`src/rtl/gcd_pkg.sv`:
```
// ============================================================================
//  Module      : gcd_pkg
//  Description : Shared types, reset constants and width helper for the
//                binary-GCD engine.
//  Revision    : 1.0 - initial release
// ============================================================================
`default_nettype none

package gcd_pkg;

    typedef enum logic [1:0] {
        S_IDLE   = 2'd0,
        S_ALIGN  = 2'd1,
        S_REDUCE = 2'd2,
        S_DONE   = 2'd3
    } gcd_state_e;

    localparam gcd_state_e C_RST_STATE = S_IDLE;
    localparam logic       C_RST_FLAG  = 1'b0;

    // Wide enough for the shift count and the worst-case iteration count.
    function automatic int gcd_cnt_w(input int width);
        return $clog2(4 * width + 4);
    endfunction

endpackage : gcd_pkg

`default_nettype wire

```
`src/rtl/gcd_step.sv`:
```
// ============================================================================
//  Module      : gcd_step
//  Description : Combinational single REDUCE step of the binary GCD
//                (halve an even operand, else subtract smaller from larger).
//  Revision    : 1.0 - initial release
// ============================================================================
`default_nettype none

module gcd_step #(
    parameter int WIDTH = 4
) (
    input  logic [WIDTH-1:0] i_a,
    input  logic [WIDTH-1:0] i_b,
    output logic [WIDTH-1:0] o_a_nxt,
    output logic [WIDTH-1:0] o_b_nxt,
    output logic             o_eq
);

    logic w_a_even;
    logic w_b_even;
    logic w_a_gt_b;

    assign w_a_even = ~i_a[0];
    assign w_b_even = ~i_b[0];
    assign w_a_gt_b = (i_a > i_b);

    always_comb begin
        o_a_nxt = i_a;
        o_b_nxt = i_b;
        o_eq    = 1'b0;
        if (w_a_even) begin
            o_a_nxt = i_a >> 1;
        end else if (w_b_even) begin
            o_b_nxt = i_b >> 1;
        end else if (i_a == i_b) begin
            o_eq = 1'b1;
        end else if (w_a_gt_b) begin
            o_a_nxt = i_a - i_b;
        end else begin
            o_b_nxt = i_b - i_a;
        end
    end

endmodule : gcd_step

`default_nettype wire

```
`src/rtl/gcd_engine.sv`:
```
// ============================================================================
//  Module      : gcd_engine
//  Description : Iterative binary (Stein) GCD with start/done handshake.
//                Optional cycle counter output enabled by GCD_CYCLE_CNT_EN.
//  Revision    : 1.0 - initial release
// ============================================================================
`default_nettype none

module gcd_engine
    import gcd_pkg::*;
#(
    parameter  int WIDTH = 4,
    localparam int CNT_W = gcd_cnt_w(WIDTH)
) (
    input  logic             clk,
    input  logic             reset,
    input  logic             start,
    input  logic [WIDTH-1:0] data_A,
    input  logic [WIDTH-1:0] data_B,
    output logic [WIDTH-1:0] data_D,
    output logic             busy,
    output logic             done
`ifdef GCD_CYCLE_CNT_EN
    ,
    output logic [CNT_W-1:0] cycles
`endif
);

    gcd_state_e r_state;
    gcd_state_e w_state_nxt;

    logic [WIDTH-1:0] r_a;
    logic [WIDTH-1:0] r_b;
    logic [CNT_W-1:0] r_k;

    logic [WIDTH-1:0] w_a_nxt;
    logic [WIDTH-1:0] w_b_nxt;
    logic             w_eq;
    logic             w_zero_op;
    logic             w_both_even;

    assign w_zero_op   = (data_A == '0) || (data_B == '0);
    assign w_both_even = ~r_a[0] & ~r_b[0];

    gcd_step #(
        .WIDTH(WIDTH)
    ) u_step (
        .i_a     (r_a),
        .i_b     (r_b),
        .o_a_nxt (w_a_nxt),
        .o_b_nxt (w_b_nxt),
        .o_eq    (w_eq)
    );

    always_ff @(posedge clk) begin
        if (reset) begin
            r_state <= C_RST_STATE;
        end else begin
            r_state <= w_state_nxt;
        end
    end

    always_comb begin
        w_state_nxt = r_state;
        busy        = C_RST_FLAG;
        done        = C_RST_FLAG;
        case (r_state)
            S_IDLE: begin
                if (start) begin
                    w_state_nxt = w_zero_op ? S_DONE : S_ALIGN;
                end
            end
            S_ALIGN: begin
                busy = 1'b1;
                if (!w_both_even) begin
                    w_state_nxt = S_REDUCE;
                end
            end
            S_REDUCE: begin
                busy = 1'b1;
                if (w_eq) begin
                    w_state_nxt = S_DONE;
                end
            end
            S_DONE: begin
                busy        = 1'b1;
                done        = 1'b1;
                w_state_nxt = S_IDLE;
            end
            default: begin
                w_state_nxt = S_IDLE;
            end
        endcase
    end

    // Datapath: the common power of two is stripped in ALIGN and restored
    // when the result is written.
    always_ff @(posedge clk) begin
        if (reset) begin
            r_a    <= '0;
            r_b    <= '0;
            r_k    <= '0;
            data_D <= '0;
        end else begin
            case (r_state)
                S_IDLE: begin
                    if (start) begin
                        r_a <= data_A;
                        r_b <= data_B;
                        r_k <= '0;
                        if (w_zero_op) begin
                            data_D <= data_A | data_B;
                        end
                    end
                end
                S_ALIGN: begin
                    if (w_both_even) begin
                        r_a <= r_a >> 1;
                        r_b <= r_b >> 1;
                        r_k <= r_k + CNT_W'(1);
                    end
                end
                S_REDUCE: begin
                    if (w_eq) begin
                        data_D <= r_a << r_k;
                    end else begin
                        r_a <= w_a_nxt;
                        r_b <= w_b_nxt;
                    end
                end
                default: begin
                end
            endcase
        end
    end

`ifdef GCD_CYCLE_CNT_EN
    logic [CNT_W-1:0] r_cnt;
    logic [CNT_W-1:0] r_cycles;

    // r_cnt runs during the operation; r_cycles only moves at launch and
    // on the edge entering DONE so the output stays stable in between.
    always_ff @(posedge clk) begin
        if (reset) begin
            r_cnt    <= '0;
            r_cycles <= '0;
        end else begin
            case (r_state)
                S_IDLE: begin
                    if (start) begin
                        r_cnt    <= '0;
                        r_cycles <= '0;
                    end
                end
                S_ALIGN: begin
                    r_cnt <= r_cnt + CNT_W'(1);
                end
                S_REDUCE: begin
                    r_cnt <= r_cnt + CNT_W'(1);
                    if (w_eq) begin
                        r_cycles <= r_cnt + CNT_W'(1);
                    end
                end
                default: begin
                end
            endcase
        end
    end

    assign cycles = r_cycles;
`endif

endmodule : gcd_engine

`default_nettype wire

```
`config.mk`:
```
export PLATFORM = asap7
export DESIGN_NAME = gcd_engine
export DESIGN_NICKNAME = d
export VERILOG_FILES = /design/src/rtl/gcd_pkg.sv /design/src/rtl/gcd_step.sv /design/src/rtl/gcd_engine.sv
export SDC_FILE = /design/constraint.sdc
export NUM_CORES = 1
export LEC_CHECK = 0
export BUFFER_PORTS_ARGS = -buffer_cell BUFx2_ASAP7_75t_R
export CAP_MARGIN = 25
export CORE_MARGIN = 1.2
export CORE_UTILIZATION = 31
export CORNER = BC
export CTS_BUF_LIST = BUFx2_ASAP7_75t_R
export DETAILED_ROUTE_END_ITERATION = 8
export PLACE_DENSITY = 0.6
export SYNTH_ARGS = -nofsm -noshare
export SYNTH_HDL_FRONTEND = slang
export SYNTH_SLANG_ARGS = --single-unit
```
`constraint.sdc`:
```
# times in ps, capacitances in fF
create_clock -name clk -period 515 [get_ports clk]
set_input_delay 51.5 -clock clk [delete_from_list [all_inputs] [get_ports clk]]
set_output_delay 51.5 -clock clk [all_outputs]
set_load 0.5 [all_outputs]
```
# Word level (Yosys, flattened, before mapping)
# Cells that the tools add are included.
dict set report word_totals {
  reg_bits 19
  in_bits 11
  output_inout_bits 6
  elab_cells 80
}
dict set report classes {
  add_sub_neg 3
  order_cmp 1
  eq_ne 16
  n_shift 1
  muxes 33
  bitwise 4
  reduce_logical 15
}
# cell count
set ops {}
lappend ops {{$mux W4} 17}
lappend ops {{$pmux W4 S3} 2}
lappend ops {{$reduce_and A7 Y1} 2}
lappend ops {{$ne A2 B2 Y1 const B} 6}
lappend ops {{$ne A3 B3 Y1 const B} 4}
lappend ops {{$mux W5} 2}
lappend ops {{$pmux W5 S2} 1}
lappend ops {{$logic_not A4 Y1} 2}
lappend ops {{$mux W2} 4}
lappend ops {{$pmux W2 S4} 1}
lappend ops {{$pmux W4 S2} 1}
lappend ops {{$reduce_and A4 Y1} 2}
lappend ops {{$sub A4 B4 Y4} 2}
lappend ops {{$reduce_and A3 Y1} 2}
lappend ops {{$add A5 B1 Y5 const B} 1}
lappend ops {{$mux W1} 5}
lappend ops {{$reduce_and A5 Y1} 1}
lappend ops {{$shl A4 B5 Y4} 1}
lappend ops {{$eq A2 B2 Y1 const B} 2}
lappend ops {{$eq A4 B4 Y1} 1}
lappend ops {{$gt A4 B4 Y1} 1}
lappend ops {{$or A4 B4 Y4} 1}
lappend ops {{$reduce_bool A2 Y1} 2}
lappend ops {{$ne A3 B2 Y1 const B} 1}
lappend ops {{other kinds (8)} 9}

# Longest topological paths before layout
# Gate-level depths: netlist (run 1).
dict set report logic_depth {
  depth_word 7
  depth_mapped 8
}

# Modules after synthesis
# A second synthesis (run 1) with hierarchy kept.
dict set report unflattened {
  hier_cells 251
  hier_area_um2 29.058
}
# mod n_inst cells_each area_each_um2
set by_module_without_submodules {}
lappend by_module_without_submodules {gcd_engine 1 172 20.193}
lappend by_module_without_submodules {gcd_step 1 79 8.865}

# Least setup slack after synthesis (run 1)
# OpenSTA, ideal clock, no wires.
dict set report synth_timing {
  path_kind {register to register}
  startpoint {register r_a[1]}
  endpoint {register data_D[0]}
  arrival_ps 202.1
  required_time_ps 499.8
  path_slack_ps 297.7
  path_stages_with_launch 9
  path_cell_list {DFFHQNx1 > BUFx6f > XOR2x1 > OR4x1 > OA21x2 > OR4x1 > BUFx6f > NAND2x1 > AND3x2}
}
dict set report synth_via {
  elab_chain_cells 6
  word_cells_on_any_way 9
  classes_between {eq/ne: 2; shift: 1; mux: 5; reduce/logical: 1}
}
# item line_no
set synth_rtl {}
lappend synth_rtl {{start, declared} gcd_engine.sv:32} ;# logic [WIDTH-1:0] r_a;
lappend synth_rtl {{start signal, assigned} gcd_engine.sv:108} ;# r_a <= data_A;
lappend synth_rtl {{start signal, assigned} gcd_engine.sv:118} ;# r_a <= r_a >> 1;
lappend synth_rtl {{start signal, assigned} gcd_engine.sv:127} ;# r_a <= w_a_nxt;
lappend synth_rtl {{$eq A4 B4 Y1} gcd_step.sv:35} ;# end else if (i_a == i_b) begin
lappend synth_rtl {{$mux W1} gcd_step.sv:35}
lappend synth_rtl {{$mux W1} gcd_step.sv:33} ;# end else if (w_b_even) begin
lappend synth_rtl {{$mux W1} gcd_step.sv:31} ;# if (w_a_even) begin
lappend synth_rtl {{$ne A2 B1 Y1 (no line)} -}
lappend synth_rtl {{$reduce_and A4 Y1 (no line)} -}
lappend synth_rtl {{end signal, assigned} gcd_engine.sv:112} ;# data_D <= data_A | data_B;
lappend synth_rtl {{end signal, assigned} gcd_engine.sv:125} ;# data_D <= r_a << r_k;
lappend synth_rtl {{end, declared} gcd_engine.sv:20} ;# output logic [WIDTH-1:0] data_D,
# Several ways; a longest one is shown, not always the timed one. The select of a mux whose other input is x is not followed.
# A chain may end at the register's enable or synchronous reset.

# Worst setup path after layout (run 1)
dict set report layout_timing {
  startpoint {register r_b[0]}
  endpoint {register data_D[0]}
}
dict set report layout_via {
  elab_chain_cells 6
}
# item line_no
set layout_rtl {}
lappend layout_rtl {{start, declared} gcd_engine.sv:33} ;# logic [WIDTH-1:0] r_b;
lappend layout_rtl {{start signal, assigned} gcd_engine.sv:109} ;# r_b <= data_B;
lappend layout_rtl {{start signal, assigned} gcd_engine.sv:119} ;# r_b <= r_b >> 1;
lappend layout_rtl {{start signal, assigned} gcd_engine.sv:128} ;# r_b <= w_b_nxt;
lappend layout_rtl {{$eq A4 B4 Y1} gcd_step.sv:35}
lappend layout_rtl {{$mux W1} gcd_step.sv:35}
lappend layout_rtl {{$mux W1 (*)} gcd_step.sv:33}
lappend layout_rtl {{$mux W1 (*)} gcd_step.sv:31}
lappend layout_rtl {{$ne A2 B1 Y1 (no line) (*)} -}
lappend layout_rtl {{$reduce_and A4 Y1 (no line) (*)} -}
# Every way passes the cells marked *; elsewhere a longest branch is shown, timed or not.

==> metrics.md, run 1 <==
| Metric | Value |
|---|---|
| Worst-Skew Late Latency | `35 ps` |
| Routed wire length | `538 µm` |
| Worst slew pin tran | `roughly 80 ps` |
| Worst Setup End Kind | `flop` |
| Post-Syn Area | `25.6 µm²` |
| Final Hold Viols | `0` |
| Number of global-route vias before repair | `1729` |
| H-tree Lvls | `1` |
| Post-synth ARST share | `0` |
| Pwr dens | `approximately 12000 mW/mm²` |
| Largest net degree at the start of global routing | `14` |
| Most frequent cells in the layout | `NAND2x1 (19), BUFx2 (19), DFFHQNx1 (19)` |
| Setup violations, final | `0` |
| IO Pins | `17` |
| Top cell family by delay on the critical path | `simple AND/OR/NAND/NOR gates` |
| DRT iter0 DRCs | `79` |
| Die height | `11.5 µm` |
| Largest stage delay, worst path | `73 ps` |
| CTS Buf Count | `3` |
| Routed via count | `1890` |
| Synth warn | `1` |
| Die ar. | `132 µm²` |
| Leakage | `around 16 nW` |
| Top FF cell, synth | `DFFHQNx1` |
| Post-DP HPWL | `424 µm` |
| Clk buf depth | `2` |
| Die width | `11.5 µm` |
| Slew Viols, Final | `0` |
| Min cycle time layout | `249 ps` |
| Critical Path Most Common Cell | `OR4x1` |
| Pre-antenna DRT Iters | `4` |
| M3 wire length | `roughly 240 µm` |
| GPL Wtd Cong | `0.542` |
| Detail Route M4 WL | `roughly 54 µm` |
| Floorplan core area | `about 80 µm²` |
| Residual DRC count | `0` |
| Dpl cells | `273` |
| Total global-route track usage | `0.0493` |
| Antenna Diode Count | `0` |
| Area growth syn-to-layout | `6.44%` |
| Mean Syn Cell Area | `around 0.12 µm²` |
| Max-capacitance violation count | `0` |
| F_max | `4020 MHz` |
| IO Port Bufs | `16` |
| Synth Register Bits | `19` |
| Worst setup SP type | `flop` |
| Clock root buffer master | `BUFx2` |
| Final Cycle Share | `0.483` |
| Setup tns final | `0 ps` |
| Hold Crit Class | `in -> reg` |
| Clk pin slew, worst setup/hold paths | `26 ps` |
| Clk sinks | `19` |
| M2 Wirelength | `227 µm` |
| Crit path kind | `reg -> reg` |
| Share of layout cells above drive strength 1 | `0.408` |
| Syn Inst Count | `205` |
| CTS tree | `done` |
| Top Metal Used | `M5` |
| Post-synth top area share | `0.217` |
| CTS Hold Bufs | `0` |
| Routed Antenna Nets | `0` |
| Worst Path Max Fanout | `13` |
| Layout Skew | `3.01 ps` |
| Critical Path AT | `276 ps` |
| Crit path max-delay cell type | `DFFHQNx1` |
| # rows | `33` |
| Sequential area share after synthesis | `0.217` |
| Wirelength per Cell | `1.94 µm` |
| Total grt overflow | `0` |
| Unique masters post-synth | `39` |
| Initial core utilization | `0.318` |
| Worst Path Required | `about 540 ps` |
| Peak VDD IR | `~0.0023 V` |
| Status | `finished, final reports clean` |
| Synth area leaders | `DFFHQNx1 (22%), NAND2x1 (6.5%), OA211x2 (5.9%)` |
| Via density | `6.82` |
| Crit-path cells | `XOR2x2 -> OR4x1 -> OA21x2 -> OR4x1 -> NAND2x1 -> AND3x2` |
| CP Buf/Inv Count | `0` |
| Post-Layout Cell Count | `277` |
| First-pass GRT wire length | `852 µm` |
| Post_cts resized | `0` |
| Fin nets | `224` |
| Max-slew headroom | `0.751` |
| Post-CTS Setup Bufs | `0` |
| RSZ-0062 raised after global routing | `false` |
| Syn_nets | `roughly 220` |
| Synth area leader | `DFFHQNx1` |
## power breakdown
part	total [W]	switching (W)	leakage [nW]	internal (W)
registers	0.000101	0.0000275	3.09	0.0000732
clock network	0.0000277	0.0000191	0.163	0.00000862
logic	0.000200	0.0000895	13.0	0.000111
## registers in the layout, summed over array words and instances (netlist names)
| register | count |
|---|---|
| r_b | 4 |
| r_k | 5 |
| r_a | 4 |
| data_D | 4 |
| r_state | 2 |
## layer usage
metal,global-route usage,vias up
M1,-,749
M2,0.123,998
M3,0.0900,128
M4,0.0150,15
M5,0.0117,0
M6,0,0
M7,0,-
## cells in the mapped netlist, drive strengths merged (9+ instances only)
library cell  count
DFFHQN           19
NAND2            19
AND2             11
AND3             15
OR3              10
NOR2              9
OA211            13
BUF              14
INV              18
## logic make-up (layout without fill, tap and decap cells)
| kind of cell | count (synthesis) | after routing | synth area share |
|---|---|---|---|
| xor gates and xnor gates | 14 | 14 | 0.0883 |
| adders and majority gates | 1 | 1 | 0.00798 |
| DFF | 19 | 19 | 0.217 |
| buffers and inverters | 32 | 38 | 0.100 |
| AOI/OAI and AO/OA | 57 | 57 | 0.297 |
| and+or+nand+nor | 82 | 82 | 0.290 |
## final timing paths
check             cells past startpoint        end  slack, ps      start
setup / recovery                      6  data_D[0]        266     r_b[0]
hold / removal                        2     r_k[3]         27      reset
setup reg to reg                      6  data_D[0]        266     r_b[0]
hold reg to reg                       2  data_D[1]         47  data_D[1]
## through the flow
| step | setup slack (ps) | power [W] | instance area (µm²) | hold WS, ps | utilization |
|---|---|---|---|---|---|
| final | 266 | 0.000328 | 27.2 | 27.5 | 0.339 |
| after global routing | 262 | 0.000340 | 27.2 | 28.8 | 0.339 |
| after CTS | 270 | 0.000328 | 27.2 | 27.5 | 0.339 |
| after detailed placement | 268 | 0.000301 | 27.0 | 46.6 | 0.336 |
| after global placement | 270 | 0.000302 | 27.0 | 46.8 | 0.336 |
| after floorplan | 298 | 0.000298 | 25.6 | 44.2 | - |
## cell type report
cell class                      instances  area, µm²
Clock buffer                            3      0.219
Clock inverter                          1     0.0583
Fill cell                             413       53.1
Inverter                               18      0.846
Multi-Input combinational cell        154       17.5
Sequential cell                        19       5.54
Tap cell                               66       1.92
Timing Repair Buffer                   16       1.17
(Power assumes the default switching activity.)
==> run 2, diff against run 1 <==
--- a/config.mk
+++ b/config.mk
@@ -12,7 +12,7 @@
 export CORNER = BC
 export CTS_BUF_LIST = BUFx2_ASAP7_75t_R
 export DETAILED_ROUTE_END_ITERATION = 8
-export PLACE_DENSITY = 0.6
+export PLACE_DENSITY = 0.62
 export SYNTH_ARGS = -nofsm -noshare
 export SYNTH_HDL_FRONTEND = slang
 export SYNTH_SLANG_ARGS = --single-unit
==> constraint.sdc (replaced) <==
# times in ps, capacitances in fF
create_clock -name clk -period 210 [get_ports clk]
set_input_delay 21 -clock clk [delete_from_list [all_inputs] [get_ports clk]]
set_output_delay 21 -clock clk [all_outputs]
set_load 0.5 [all_outputs]
==> metrics.md, run 2 (synthesized netlist as in run 1, its figures left out) <==
| Metric | Value |
|---|---|
| Leakage | `20.4 nW (+26%)` |
| Crit-path cells | `XOR2x2 -> OR4x1 -> OA21x2 -> OR4x2 -> NAND2x1 -> AND3x2` |
| Min cycle time layout | `210 ps (-38.3 ps)` |
| Worst setup SP type | `flop` |
| Share of layout cells above drive strength 1 | `0.514 (+0.106)` |
| Clk buf depth | `2 (unchanged)` |
| Hold-critical path depth | `3 (+1)` |
| Routed Antenna Nets | `0 (unchanged)` |
| Failing checks | `negative setup slack` |
| Worst Path Required | `239 ps (-304 ps)` |
| Setup WS post-layout | `-0.337 ps (-267 ps)` |
| R2R Setup Slk | `-0.3 ps (-267 ps)` |
| Reg-to-Reg Start | `r_a[3]` |
| Number of global-route vias before repair | `1956 (+13%)` |
| Pwr dens | `30200 mW/mm² (+150%)` |
| Status | `finished, violations left` |
| Most frequent cells in the layout | `BUFx3 (33), BUFx2 (20), NAND2x1 (19)` |
| Worst-Skew Late Latency | `36 ps (about the same)` |
| IO Pins | `17 (unchanged)` |
| Clk pin slew, worst setup/hold paths | `29 ps (+4 ps)` |
| Final core utilization | `0.384 (+0.0448)` |
| Dpl cells | `309 (+13%)` |
| Final instance area | `30.8 µm² (+13%)` |
| Final Cycle Share | `1.00 (+0.519)` |
| Fin Hold WS | `5.91 ps (-21.6 ps)` |
| Post-Layout Cell Count | `315 (+14%)` |
| First-pass GRT wire length | `938 µm (+10%)` |
| Max FFs per register | `5 (unchanged)` |
| CTS Buf Count | `3 (unchanged)` |
| Total grt overflow | `0 (unchanged)` |
| Worst Path Max Fanout | `8 (-5)` |
| DRT iter0 DRCs | `69 (-13%)` |
| GPL Wtd Cong | `0.546 (+0.70%)` |
| Largest net degree at the start of global routing | `14 (unchanged)` |
| Hold Crit Class | `in -> reg` |
| Post-DP HPWL | `476 µm (+12%)` |
| Wirelength per Cell | `1.84 µm (-5.0%)` |
| Layout Skew | `3.78 ps (+0.775 ps)` |
| Worst slew pin tran | `64.5 ps (-15.2 ps)` |
| Area growth syn-to-layout | `20.5%` |
| Hold wc startpoint | `reset` |
| Final Hold Viols | `0 (unchanged)` |
| Worst Setup End Kind | `flop` |
| Pre-antenna DRT Iters | `4 (unchanged)` |
| IO Port Bufs | `16 (unchanged)` |
| Die height | `11.5 µm (unchanged)` |
| # rows | `33 (unchanged)` |
| H-tree Lvls | `1 (unchanged)` |
| Die ar. | `132 µm² (unchanged)` |
| Slew Viols, Final | `0 (unchanged)` |
| Via density | `6.57 (-3.6%)` |
| Total global-route track usage | `0.0537 (+0.00436)` |
| Crit path max-delay cell type | `DFFHQNx1` |
| Reg2reg end | `data_D[0]` |
| Initial core utilization | `0.318 (unchanged)` |
| Peak VDD IR | `0.00569 V (+150%)` |
| Worst Hold End | `r_k[3]` |
| Fillers | `402 (-2.7%)` |
| Setup violations, final | `1 (+1)` |
| Max-capacitance violation count | `0 (unchanged)` |
| Routed via count | `2071 (+9.6%)` |
| Residual DRC count | `0 (unchanged)` |
| Clk sinks | `19 (unchanged)` |
| Max-slew headroom | `0.799 (+0.0474)` |
| Commonest non-fill, non-tap cell in the layout | `BUFx3` |
| Clock root buffer master | `BUFx2` |
| Crit path kind | `reg -> reg` |
| Placement Cell Area | `30.4 µm² (+13%)` |
| Antenna Diode Count | `0 (unchanged)` |
| Critical Path AT | `239 ps (-37 ps)` |
| Die width | `11.5 µm (unchanged)` |
| Place WS | `-8.44 ps (-277 ps)` |
| Floorplan core area | `80.4 µm² (unchanged)` |
| RSZ-0062 raised after global routing | `true` |
| Fin nets | `262 (+17%)` |
| CTS tree | `done` |
| Worst r2r path cells | `6 (unchanged)` |
| Reg with most FFs | `r_k` |
| F_max | `4750 MHz (+18%)` |
| Routed wire length | `581 µm (+8.0%)` |
| Largest stage delay, worst path | `52 ps (-22 ps)` |
[run 2: report_power, final]
group          leakage, nW  internal [W]   total, W  switching (W)
clock                0.163     0.0000212  0.0000692      0.0000480
sequential            3.17      0.000180   0.000210      0.0000291
combinational         17.1      0.000365   0.000652       0.000287
[run 2: stage by stage]
| step | TNS [ps] | power (W) |
|---|---|---|
| global placement | -17.4 | 0.000856 |
| finish | -0.337 | 0.000931 |
| global route | -12.9 | 0.000962 |
| CTS | 0 | 0.000928 |
| floorplan | -28.9 | 0.000734 |
| detailed placement | -34.9 | 0.000858 |
[run 2: worst max path at each step]
stage          startpoint         to  slack [ps]  cells past startpoint
6_report           r_a[3]  data_D[0]        -0.3                      6
5_1_grt            r_a[3]  data_D[0]          -4                      6
4_1_cts            r_a[3]  data_D[0]         0.1                      6
3_5_place_dp       r_a[1]  data_D[0]          -8                      6
3_3_place_gp       r_a[3]  data_D[1]          -5                      6
2_1_floorplan      r_a[1]  data_D[0]          -6                      8
[run 2: final cells by class]
cell class	instances	area [µm²]	area share
Multi-Input combinational cell	154	17.5	0.567
Sequential cell	19	5.57	0.181
Clock buffer	3	0.219	0.00709
Inverter	18	0.860	0.0279
Tap cell	66	1.92	0.0624
Timing Repair Buffer	54	4.71	0.153
Clock inverter	1	0.0583	0.00189
[run 2: per-layer routing]
metal / track usage / share of wire / routed length, µm
M2: 0.121 / 0.38 / 220
M3: 0.111 / 0.51 / 297
M4: 0.0111 / 0.084 / 49
M5: 0.0148 / 0.026 / 15
M6: 0 / 0 / 0
M7: 0 / 0 / 0
[run 2: critical path, delay by kind of cell (launching register included)]
kind / cells / cell delay [ps]
compound gates: 1 / 19
xor+xnor: 1 / 28
flops: 1 / 52
simple gates: 4 / 103
[run 2: what timing repair did]
action	in CTS	in global routing
endpoints found under the setup margin	4	7
pin swaps	0	1
gates cloned	0	0
resized for setup	2	1
setup buffers	1	0
hold buffers	1	0
hold endpoints to repair	3	0
